$ cat config.mk
export PLATFORM = asap7
export DESIGN_NAME = pipelined_adder_flat
export DESIGN_NICKNAME = d
export VERILOG_FILES = /design/src/rtl/pipelined_adder_if.sv /design/src/rtl/pipelined_adder.sv /design/src/flat_wrapper.sv
export SDC_FILE = /design/constraint.sdc
export NUM_CORES = 1
export LEC_CHECK = 0
export BUFFER_PORTS_ARGS = -buffer_cell BUFx4_ASAP7_75t_R
export CORE_UTILIZATION = 50
export CORNER = BC
export DETAILED_ROUTE_END_ITERATION = 6
export GPL_TIMING_DRIVEN = 0
export PLACE_DENSITY_LB_ADDON = 0.15
export SLEW_MARGIN = 20
export SYNTH_ARGS = -nofsm -noshare
export SYNTH_HDL_FRONTEND = slang
export SYNTH_SLANG_ARGS = --single-unit
$ cat constraint.sdc
# times in ps, capacitances in fF
create_clock -name clk -period 280 [get_ports clk]
set_clock_uncertainty 10 [all_clocks]
set_input_delay 28 -clock clk [delete_from_list [all_inputs] [get_ports clk]]
set_output_delay 28 -clock clk [all_outputs]
set_load 3 [all_outputs]
$ cat src/rtl/pipelined_adder_if.sv
// Operand/result handshake bundle for pipelined_adder.
// master drives operands and result-side ready; slave is the adder itself.
interface pipelined_adder_if #(
    parameter int WIDTH = 16
);
    logic             in_valid;
    logic             in_ready;
    logic [WIDTH-1:0] a;
    logic [WIDTH-1:0] b;
    logic             cin;
    logic             sub;
    logic             out_valid;
    logic             out_ready;
    logic [WIDTH-1:0] sum;
    logic             cout;
    logic             ovf;

    modport master (
        output in_valid, a, b, cin, sub, out_ready,
        input  in_ready, out_valid, sum, cout, ovf
    );

    modport slave (
        input  in_valid, a, b, cin, sub, out_ready,
        output in_ready, out_valid, sum, cout, ovf
    );
endinterface

$ cat src/rtl/pipelined_adder.sv
// Pipelined adder/subtractor: the carry chain is cut into STAGES slices of
// WIDTH/STAGES bits, one register boundary per slice, with a global stall.
module pipelined_adder #(
    parameter int WIDTH  = 16,
    parameter int STAGES = 4
) (
    input  logic              clk,
    input  logic              rst_n,
    pipelined_adder_if.slave  bus
);
    localparam int SW = WIDTH / ((STAGES < 1) ? 1 : STAGES);

    generate
        if (STAGES < 1 || STAGES > WIDTH || (WIDTH % STAGES) != 0) begin : g_bad_params
            $error("pipelined_adder: WIDTH must be a multiple of STAGES and 1 <= STAGES <= WIDTH");
        end
    endgenerate

    logic             w_stall;
    logic [WIDTH-1:0] w_b0;
    logic             w_c0;
    logic [SW:0]      w_slice [STAGES];
    logic [WIDTH-1:0] w_res   [STAGES];

    logic             r_valid [STAGES];
    logic [WIDTH-1:0] r_res   [STAGES];
    logic [WIDTH-1:0] r_a     [STAGES];
    logic [WIDTH-1:0] r_b     [STAGES];
    logic             r_c     [STAGES];
    logic             r_amsb  [STAGES];
    logic             r_bmsb  [STAGES];

    // Subtraction reuses the adder as A + ~B + 1; cin is ignored when sub=1.
    always_comb begin
        w_b0       = bus.sub ? ~bus.b : bus.b;
        w_c0       = bus.sub | bus.cin;
        w_slice[0] = {1'b0, bus.a[SW-1:0]} + {1'b0, w_b0[SW-1:0]} + (SW+1)'(w_c0);
        w_res[0]   = WIDTH'(w_slice[0][SW-1:0]);
        for (int k = 1; k < STAGES; k++) begin
            w_slice[k] = {1'b0, r_a[k-1][SW-1:0]} + {1'b0, r_b[k-1][SW-1:0]}
                       + (SW+1)'(r_c[k-1]);
            w_res[k]   = r_res[k-1];
            w_res[k][k*SW +: SW] = w_slice[k][SW-1:0];
        end
    end

    // Operand registers are kept right-aligned: the next slice is always at bit 0.
    always_ff @(posedge clk or negedge rst_n) begin
        if (!rst_n) begin
            for (int k = 0; k < STAGES; k++) begin
                r_valid[k] <= 1'b0;
                r_res[k]   <= '0;
                r_a[k]     <= '0;
                r_b[k]     <= '0;
                r_c[k]     <= 1'b0;
                r_amsb[k]  <= 1'b0;
                r_bmsb[k]  <= 1'b0;
            end
        end else if (!w_stall) begin
            r_valid[0] <= bus.in_valid;
            r_res[0]   <= w_res[0];
            r_a[0]     <= bus.a >> SW;
            r_b[0]     <= w_b0 >> SW;
            r_c[0]     <= w_slice[0][SW];
            r_amsb[0]  <= bus.a[WIDTH-1];
            r_bmsb[0]  <= w_b0[WIDTH-1];
            for (int k = 1; k < STAGES; k++) begin
                r_valid[k] <= r_valid[k-1];
                r_res[k]   <= w_res[k];
                r_a[k]     <= r_a[k-1] >> SW;
                r_b[k]     <= r_b[k-1] >> SW;
                r_c[k]     <= w_slice[k][SW];
                r_amsb[k]  <= r_amsb[k-1];
                r_bmsb[k]  <= r_bmsb[k-1];
            end
        end
    end

    assign w_stall       = r_valid[STAGES-1] & ~bus.out_ready;
    assign bus.in_ready  = ~w_stall;
    assign bus.out_valid = r_valid[STAGES-1];
    assign bus.sum       = r_res[STAGES-1];
    assign bus.cout      = r_c[STAGES-1];
    assign bus.ovf       = (r_amsb[STAGES-1] == r_bmsb[STAGES-1])
                         && (r_res[STAGES-1][WIDTH-1] != r_amsb[STAGES-1]);
endmodule

$ cat src/flat_wrapper.sv
// flat-port wrapper written by rule: the top's interface ports become plain ports
module pipelined_adder_flat 
#(
    parameter int WIDTH  = 16,
    parameter int STAGES = 4
)
  (clk, rst_n, bus_in_valid, bus_a, bus_b, bus_cin, bus_sub, bus_out_ready, bus_in_ready, bus_out_valid, bus_sum, bus_cout, bus_ovf);
  pipelined_adder_if #(.WIDTH(WIDTH)) bus_i ();
  input  logic clk;
  input  logic rst_n;
  input wire logic [$bits(bus_i.in_valid)-1:0] bus_in_valid;
  input wire logic [$bits(bus_i.a)-1:0] bus_a;
  input wire logic [$bits(bus_i.b)-1:0] bus_b;
  input wire logic [$bits(bus_i.cin)-1:0] bus_cin;
  input wire logic [$bits(bus_i.sub)-1:0] bus_sub;
  input wire logic [$bits(bus_i.out_ready)-1:0] bus_out_ready;
  output wire logic [$bits(bus_i.in_ready)-1:0] bus_in_ready;
  output wire logic [$bits(bus_i.out_valid)-1:0] bus_out_valid;
  output wire logic [$bits(bus_i.sum)-1:0] bus_sum;
  output wire logic [$bits(bus_i.cout)-1:0] bus_cout;
  output wire logic [$bits(bus_i.ovf)-1:0] bus_ovf;
  assign bus_i.in_valid = bus_in_valid;
  assign bus_i.a = bus_a;
  assign bus_i.b = bus_b;
  assign bus_i.cin = bus_cin;
  assign bus_i.sub = bus_sub;
  assign bus_i.out_ready = bus_out_ready;
  assign bus_in_ready = bus_i.in_ready;
  assign bus_out_valid = bus_i.out_valid;
  assign bus_sum = bus_i.sum;
  assign bus_cout = bus_i.cout;
  assign bus_ovf = bus_i.ovf;
  pipelined_adder #(.WIDTH(WIDTH), .STAGES(STAGES)) u_core (.clk(clk), .rst_n(rst_n), .bus(bus_i));
endmodule
==> impl_metrics.csv, run 1 <==
group,metric,value,unit
outcome,outcome,"finished with violations",
outcome,failed_checks,"hold timing",
finish,layout.nets,681,
placed_design,port_buffers,56,
clocking,cts_hold_repair.buffers,27,
grt,grt_pass1_vias,4065,
clocking,htree_num_levels,3,
sta,timing.final.hold_violations,6,
clocking,clkLatencyLatePin,48,ps
grt,grt_pass1_wl,1.906,mm
sta,timing.final.max_slew_violations,0,
clocking,cts-resized-gates,0,
sta,timing_worst_slew_pin_value,261.1,ps
yosys,syn_area,69.36,um^2
pwr,post-layout-total-power,2.514,mW
pwr,power_density,29060,nW/um^2
setup_path,cp_top_family,"buffers and inverters",
floorplanning,dieWidth,13.78,um
setup_path,start_kind,"register",
clocking,tritoncts_num_sinks,98,
setup_path,end_kind,"output pin",
yosys,synthesis.instances,432,
sta,period_share,89.47,%
sta,timing.final.setup_violations,0,
grt,grt_start_max_net_pins,99,
grt,globalRouteTotalUtil,7.708,%
sta,normalized_max_slew_margin,18.42,%
sta,setup_ws,29.48,ps
setup_path,worstSetupPathType,"reg -> out",
floorplanning,io_pins,58,
yosys,synth_cell_type_count,24,
route,initialDrtViolationCount,109,
setup_path,critPathRequiredTime,242,ps
yosys,xor_xnor_cell_area_share_of_the_yosys_netlist,5.823,%
floorplanning,core_region_area,136.0,um^2
placed_design,finalWeightedCongestion,0.5383,
route,avgViaCountPerCell,5.791,
finish,antenna_cells_inserted,0,
clocking,cts_buffer_depth,2,
yosys,dominant_combinational_cell_family_by_area_after_synthesis,"compound AO/OA/AOI/OAI gates",
job,max-cap-violations,0,
route,drtAntennaViolNets,0,
finish,post-route-cell-area,86.49,um^2
finish,area_delta_synth_final,24.70,%
placed_design,post-place-ws,26.15,ps
finish,drive_above_1_share,39.62,%
setup_path,critical_path_arrival,213,ps
route,post-route-drc-count,0,
yosys,ys_warn_count,1,
route,m3_length,559,um
sta,final.min_clock_period,250.5,ps
yosys,synth_adder_area_share,4.940,%
route,first_pass_iters,4,
floorplanning,design.die.area,189.8,um^2
sta,setup_tns_final,0,ps
setup_path,timing.critical_path.fanout_max,10,
clocking,clockRootBuffer,"BUFx4",
placed_design,dpl.cell_count,671,
floorplanning,start_util,50.98,%
yosys,seq_area_frac_synth,53.56,%
finish,layout.cells.most_common_list,"98 x DFFASRHQNx1, 98 x TIEHIx1, 70 x BUFx2",
clocking,clk_pin_slew,20,ps
sta,grt_setup_unrepaired,"false",
sta,fmax,3992,MHz
grt,gr-total-overflow,0,
yosys,syn_avg_cell_area,0.1605,um^2
clocking,post-cts-setup-buffers,0,
placed_design,detailed_place_hpwl,826.7,um
pwr,total_leakage_power,42.46,nW
sta,hold_ws,-10.91,ps
clocking,cts_tree,"done",
setup_path,cp_slowest_stage_delay,47,ps
setup_path,path_cells,"NOR2x1, INVx2, BUFx3, BUFx3, BUFx4",
yosys,synth_compound_gate_area_share,15.11,%
yosys,post_synth_and_or_nand_nor_area_fraction,13.50,%
clocking,cts_made_buffers,9,
setup_path,cpMostUsedCell,"BUFx3",
placed_design,post_dp_cell_area,81.82,um^2
finish,final_cells,722,
yosys,postSynthRegisterBits,98,
worst_hold_path,path_class_of_the_lowest_slack_min_delay_path,"in -> async",
route,drt-wirelength-per-cell,1.569,um
route,dr_wl_m4,112,um
floorplanning,dieHeight,13.78,um
route,vias,4181,
route,detail_route.wirelength.m2,435,um
pwr,vdd_ir_drop_max,0.008552,V
floorplanning,floorplan.rows,43,
setup_path,crit_buf_inv,4,
finish,finished_core_util,63.57,%
route,total_wirelength_of_the_detailed_routed_design,1.133,mm
setup_path,crit_path_top_delay_cell,"DFFASRHQNx1",
[final cells by class]
| type | count | area (um^2) |
|---|---|---|
| fill | 742 | 49.56 |
| sequential | 98 | 37.15 |
| multi-input combinational | 253 | 27.31 |
| timing repair buffer | 92 | 8.340 |
| tie | 98 | 4.287 |
| buffer | 39 | 3.047 |
| tap | 86 | 2.508 |
| clock buffer | 15 | 2.041 |
| inverter | 41 | 1.808 |
[path summary, 6_finish.rpt]
path	start	to	slack [ps]	depth (start not counted)
max	u_core.bus.out_valid	bus_in_ready	29	5
min reg2reg	u_core.r_res[33]	u_core.r_res[17]	27	1
max in group asynchronous	rst_n	u_core.r_b[32]	190	2
min in group clk	bus_b[7]	u_core.r_b[51]	3	3
max reg2reg	u_core.r_b[16]	u_core.bus.sum[15]	54	8
min	rst_n	u_core.r_res[19]	-11	2
[worst register-to-register path, stage delays in order (launching register included)]
cell         delay [ps]
DFFASRHQNx1          42
INVx1                15
FAx1                 17
INVx1                13
FAx1                 25
FAx1                 29
XNOR2x2              30
XNOR2x2              20
AO21x1               13
[cell usage after synthesis, drive strengths merged]
master | instances | area, um^2
FA | 11 | 2.245
NOR2 | 31 | 2.712
DFFASRHQN | 98 | 37.15
AOI211 | 1 | 0.1750
XNOR2 | 8 | 1.283
OA211 | 1 | 0.1166
AND2 | 44 | 3.849
AND3 | 2 | 0.1750
NAND2 | 29 | 2.537
AOI21 | 36 | 4.199
INV | 41 | 1.808
OAI21 | 1 | 0.1166
XOR2 | 17 | 2.756
OA21 | 26 | 2.654
OR2 | 1 | 0.08748
TIEHI | 1 | 0.04374
MAJ | 9 | 1.181
BUF | 39 | 3.047
AO21 | 35 | 3.062
AO221 | 1 | 0.1604
[power breakdown]
part | switching [mW] | total [mW] | internal [mW]
clock network | 0.163 | 0.349 | 0.185
registers | 0.165 | 1.03 | 0.867
logic | 0.521 | 1.13 | 0.612
total | 0.850 | 2.51 | 1.66
[per-layer routing]
layer / vias to the layer above / global-route usage (%) / part of all wire, %
M7: - / 0 / 0
M6: 0 / 0 / 0
M5: 0 / 2.032 / 2.3
M4: 30 / 2.610 / 9.9
M3: 210 / 15.18 / 49
M2: 2330 / 18.11 / 38
M1: 1611 / - / -
[sequential cells by signal (all words and copies together), names as in the netlist]
name and cells:
u_core.bus.sum 16, u_core.r_a 21, u_core.r_amsb 4, u_core.r_valid 3, u_core.r_bmsb 4, u_core.bus.out_valid 1, u_core.r_b 21, u_core.bus.cout 1
u_core.r_res 24, u_core.r_c 3
[kinds of logic (layout without fill, tap and decap cells)]
kind of cell	count (synthesis)	after routing
buffers and inverters	80	187
AND/OR/NAND/NOR	107	107
flip-flops	98	98
XOR/XNOR	25	25
adder cells (fa/ha/maj)	20	20
other	1	98
AO/OA/AOI/OAI	101	101
Note: power is estimated with default switching activity, not from simulation.
==> inputs of run 2 (changes only) <==
==> constraint.sdc (replaced) <==
# times in ps, capacitances in fF
create_clock -name clk -period 270 [get_ports clk]
set_clock_uncertainty 10 [all_clocks]
set_input_delay 27 -clock clk [delete_from_list [all_inputs] [get_ports clk]]
set_output_delay 27 -clock clk [all_outputs]
set_load 3 [all_outputs]
==> impl_metrics.csv, run 2 (synthesis gave the netlist of run 1 again) <==
group,metric,value,unit
grt,grt_pass1_wl,1.915,mm
clocking,htree_num_levels,3,
finish,layout.cells.most_common_list,"98 x DFFASRHQNx1, 98 x TIEHIx1, 72 x BUFx2",
route,initialDrtViolationCount,114,
pwr,total_leakage_power,42.54,nW
sta,normalized_max_slew_margin,18.48,%
sta,hold_ws,-12.01,ps
placed_design,port_buffers,56,
sta,period_share,92.21,%
clocking,cts_made_buffers,9,
sta,fmax,4017,MHz
floorplanning,dieWidth,13.78,um
floorplanning,start_util,50.98,%
route,drt-wirelength-per-cell,1.570,um
finish,largest_reg_flops,24,
setup_path,end_kind,"output pin",
clocking,cts_tree,"done",
placed_design,detailed_place_hpwl,826.7,um
floorplanning,dieHeight,13.78,um
clocking,post-cts-setup-buffers,0,
setup_path,critical_path_arrival,212,ps
job,max-cap-violations,0,
worst_hold_path,path_class_of_the_lowest_slack_min_delay_path,"in -> async",
sta,setup_tns_final,0,ps
sta,timing.final.setup_violations,0,
grt,grt_pass1_vias,4087,
floorplanning,core_region_area,136.0,um^2
route,avgViaCountPerCell,5.804,
setup_path,timing.critical_path.fanout_max,10,
route,post-route-drc-count,0,
finish,layout.nets,683,
pwr,power_density,30110,nW/um^2
clocking,clk_pin_slew,20,ps
sta,timing_worst_slew_pin_value,260.9,ps
pwr,vdd_ir_drop_max,0.008882,V
finish,regMostFlops,"u_core.r_res",
clocking,cts_buffer_depth,2,
sta,final.min_clock_period,249.0,ps
clocking,clkLatencyLatePin,48,ps
route,total_wirelength_of_the_detailed_routed_design,1.137,mm
grt,gr-total-overflow,0,
route,m3_length,560,um
route,first_pass_iters,4,
finish,drive_above_1_share,39.81,%
sta,timing.final.hold_violations,6,
clocking,clockRootBuffer,"BUFx4",
finish,layout_top_registers,"u_core.r_res x24, u_core.r_a x21, u_core.r_b x21",
grt,grt_start_max_net_pins,99,
placed_design,finalWeightedCongestion,0.5383,
route,drtAntennaViolNets,0,
setup_path,start_kind,"register",
sta,setup_ws,21.04,ps
clocking,tritoncts_num_sinks,98,
route,vias,4202,
route,dr_wl_m4,116,um
placed_design,post-place-ws,17.15,ps
finish,area_delta_synth_final,24.91,%
outcome,outcome,"finished with violations",
grt,globalRouteTotalUtil,7.745,%
sta,timing.final.max_slew_violations,0,
setup_path,critPathRequiredTime,233,ps
setup_path,worstSetupPathType,"reg -> out",
floorplanning,floorplan.rows,43,
sta,grt_setup_unrepaired,"false",
finish,antenna_cells_inserted,0,
route,detail_route.wirelength.m2,434,um
outcome,failed_checks,"hold timing",
floorplanning,io_pins,58,
floorplanning,design.die.area,189.8,um^2
[run 2: cell count changes in the layout (fill, tap and decap cells not counted), sizes merged]
cell / before / now
BUF: 146 / 148
[run 2: area by class of cell]
type                       count  area, um^2
fill                         745       49.41
sequential                    98       37.15
multi-input combinational    253       27.31
timing repair buffer          94       8.486
tie                           98       4.287
buffer                        39       3.047
tap                           86       2.508
clock buffer                  15       2.041
inverter                      41       1.808
[run 2: path summary, 6_finish.rpt]
path                       slack, ps  depth (start not counted)            endpoint                  from
max                               21                          5        bus_in_ready  u_core.bus.out_valid
min                              -12                          2    u_core.r_res[19]                 rst_n
max reg2reg                       44                          8  u_core.bus.sum[15]        u_core.r_b[16]
min reg2reg                       27                          1    u_core.r_res[17]      u_core.r_res[33]
max in group asynchronous        182                          2      u_core.r_b[32]                 rst_n
min in group clk                   2                          3      u_core.r_b[51]               bus_sub
[run 2: per-stage QoR]
step	instance area, um^2	utilization (%)	power (mW)	cells
after CTS	86.34	63.47	2.618	720
after global placement	81.82	60.14	2.243	671
after detailed placement	81.82	60.14	2.256	671
final	86.63	63.68	2.609	724
after global routing	86.63	63.68	2.697	724
after floorplan	73.60	-	2.030	529
[run 2: per-layer routing]
layer / up-vias / part of all wire [%] / GRT usage (%)
M7: - / 0 / 0
M6: 0 / 0 / 0
M5: 0 / 2.3 / 2.032
M4: 32 / 10 / 2.568
M3: 217 / 49 / 15.33
M2: 2338 / 38 / 18.15
M1: 1615 / - / -
[run 2: timing repair]
| item | CTS | global route |
|---|---|---|
| hold buffers | 34 | 4 |
| gates resized for setup | 0 | 0 |
| hold endpoints to repair | 21 | 5 |
[run 2: critical path: stages (launching register included)]
cell         delay (ps)
DFFASRHQNx1          47
NOR2x1               19
INVx2                14
BUFx3                25
BUFx3                27
BUFx4                26
[run 2: where the power goes]
group	switching, mW	internal [mW]
sequential	0.171	0.899
combinational	0.541	0.635
clock	0.170	0.192
==> inputs of run 3 (changes only) <==
--- a/config.mk
+++ b/config.mk
@@ -5,10 +5,10 @@
 export SDC_FILE = /design/constraint.sdc
 export NUM_CORES = 1
 export LEC_CHECK = 0
-export BUFFER_PORTS_ARGS = -buffer_cell BUFx4_ASAP7_75t_R
 export CORE_UTILIZATION = 50
 export CORNER = BC
 export DETAILED_ROUTE_END_ITERATION = 6
+export DONT_BUFFER_PORTS = 1
 export GPL_TIMING_DRIVEN = 0
 export PLACE_DENSITY_LB_ADDON = 0.15
 export SLEW_MARGIN = 20
==> impl_metrics.csv, run 3 (synthesis gave the netlist of run 1 again) <==
group,metric,value,unit
finish,layout_top_registers,"u_core.r_res x24, u_core.r_a x21, u_core.r_b x21",
placed_design,detailed_place_hpwl,827,um
finish,regMostFlops,"u_core.r_res",
floorplanning,dieHeight,13.78,um
finish,layout.cells.most_common_list,"117 x BUFx2, 98 x DFFASRHQNx1, 98 x TIEHIx1",
placed_design,post-place-ws,14.53,ps
setup_path,worstSetupPathType,"reg -> out",
setup_path,critPathRequiredTime,233,ps
finish,post-route-cell-area,84.32,um^2
pwr,vdd_ir_drop_max,0.008613,V
route,post-route-drc-count,0,
floorplanning,start_util,50.98,%
placed_design,port_buffers,0,
placed_design,post_dp_cell_area,76.11,um^2
setup_path,end_kind,"output pin",
clocking,cts_tree,"done",
route,initialDrtViolationCount,105,
finish,drive_above_1_share,39.05,%
pwr,power_density,29920,nW/um^2
sta,timing.final.max_slew_violations,0,
route,drtAntennaViolNets,0,
finish,largest_reg_flops,24,
route,vias,4266,
finish,most_common_cell_after_layout_fill_and_taps_aside,"BUFx2",
sta,final.min_clock_period,230.7,ps
finish,area_delta_synth_final,21.57,%
grt,grt_pass1_vias,4071,
sta,normalized_max_slew_margin,30.39,%
route,total_wirelength_of_the_detailed_routed_design,1.200,mm
grt,grt_start_max_net_pins,67,
sta,fmax,4335,MHz
finish,layout.nets,674,
worst_hold_path,path_class_of_the_lowest_slack_min_delay_path,"in -> reg",
sta,setup_ws,39.30,ps
route,first_pass_iters,3,
clocking,cts_made_buffers,9,
floorplanning,design.die.area,189.8,um^2
setup_path,timing.critical_path.fanout_max,10,
sta,grt_setup_unrepaired,"false",
clocking,clockRootBuffer,"BUFx4",
sta,timing.final.hold_violations,0,
clocking,htree_num_levels,3,
job,max-cap-violations,0,
grt,gr-total-overflow,0,
grt,globalRouteTotalUtil,8.220,%
sta,period_share,85.44,%
sta,timing.final.setup_violations,0,
placed_design,finalWeightedCongestion,0.5417,
floorplanning,io_pins,58,
sta,timing_worst_slew_pin_value,222.7,ps
clocking,cts_buffer_depth,2,
clocking,clk_pin_slew,21,ps
route,avgViaCountPerCell,5.958,
clocking,tritoncts_num_sinks,98,
floorplanning,dieWidth,13.78,um
setup_path,critical_path_arrival,194,ps
grt,grt_pass1_wl,1.983,mm
sta,setup_tns_final,0,ps
floorplanning,floorplan.rows,43,
setup_path,start_kind,"register",
finish,antenna_cells_inserted,0,
outcome,outcome,"complete, no violations",
pwr,total_leakage_power,39.93,nW
floorplanning,core_region_area,136.0,um^2
route,drt-wirelength-per-cell,1.676,um
clocking,clkLatencyLatePin,50,ps
## run 3: final cells by class
cell class                      instances  area, um^2
Fill cell                             735       51.73
Tie cell                               98       4.287
Tap cell                               86       2.508
Timing Repair Buffer                   85       6.299
Sequential cell                        98       37.15
Multi-Input combinational cell        253       27.31
Inverter                               41       1.808
Clock buffer                           13       1.677
Buffer                                 39       3.047
Clock inverter                          3      0.2333
## run 3: repair_timing
item,4_1_cts,5_1_grt
hold buffers,77,8
endpoints found under the hold margin,128,8
setup endpoints to repair,0,0
setup buffers,0,0
## run 3: worst paths after layout
path	startpoint	endpoint	slack (ps)	cells after the start
max	u_core.bus.out_valid	bus_in_ready	39	4
min	bus_a[1]	u_core.r_res[49]	2	4
max reg2reg	u_core.r_b[16]	u_core.bus.sum[15]	42	8
min reg2reg	u_core.r_valid[1]	u_core.bus.out_valid	27	1
max in group asynchronous	rst_n	u_core.r_a[53]	131	5
min in group asynchronous	rst_n	u_core.r_res[51]	5	4
## run 3: critical path, stage by stage (launching register included)
cell	delay (ps)
DFFASRHQNx1	48
NOR2x1	20
INVx2	14
BUFx3	25
BUFx3	28
## run 3: per-stage QoR
step / hold WS [ps] / power, mW / std cells / utilization (%)
3_3_place_gp: 7.946 / 2.120 / 615 / 55.94
6_report: 1.866 / 2.523 / 716 / 61.98
3_5_place_dp: 7.854 / 2.134 / 615 / 55.94
4_1_cts: 0.2740 / 2.529 / 708 / 61.55
5_1_grt: 0.3904 / 2.613 / 716 / 61.98
2_1_floorplan: 0.09650 / 2.030 / 529 / -
## run 3: power breakdown
| part | switching [mW] | internal [mW] |
|---|---|---|
| sequential | 0.174 | 0.897 |
| combinational | 0.539 | 0.571 |
| clock | 0.181 | 0.161 |
| total | 0.893 | 1.63 |
## run 3: metal layers
| metal | share of wire [%] | up-vias | GRT usage (%) | routed length [um] |
|---|---|---|---|---|
| M7 | 0 | - | 0 | 0 |
| M4 | 8.8 | 32 | 2.444 | 105 |
| M6 | 0 | 0 | 0 | 0 |
| M5 | 3.3 | 0 | 3.156 | 40 |
| M3 | 49 | 226 | 15.78 | 584 |
| M1 | - | 1598 | - | - |
| M2 | 39 | 2410 | 19.26 | 470 |
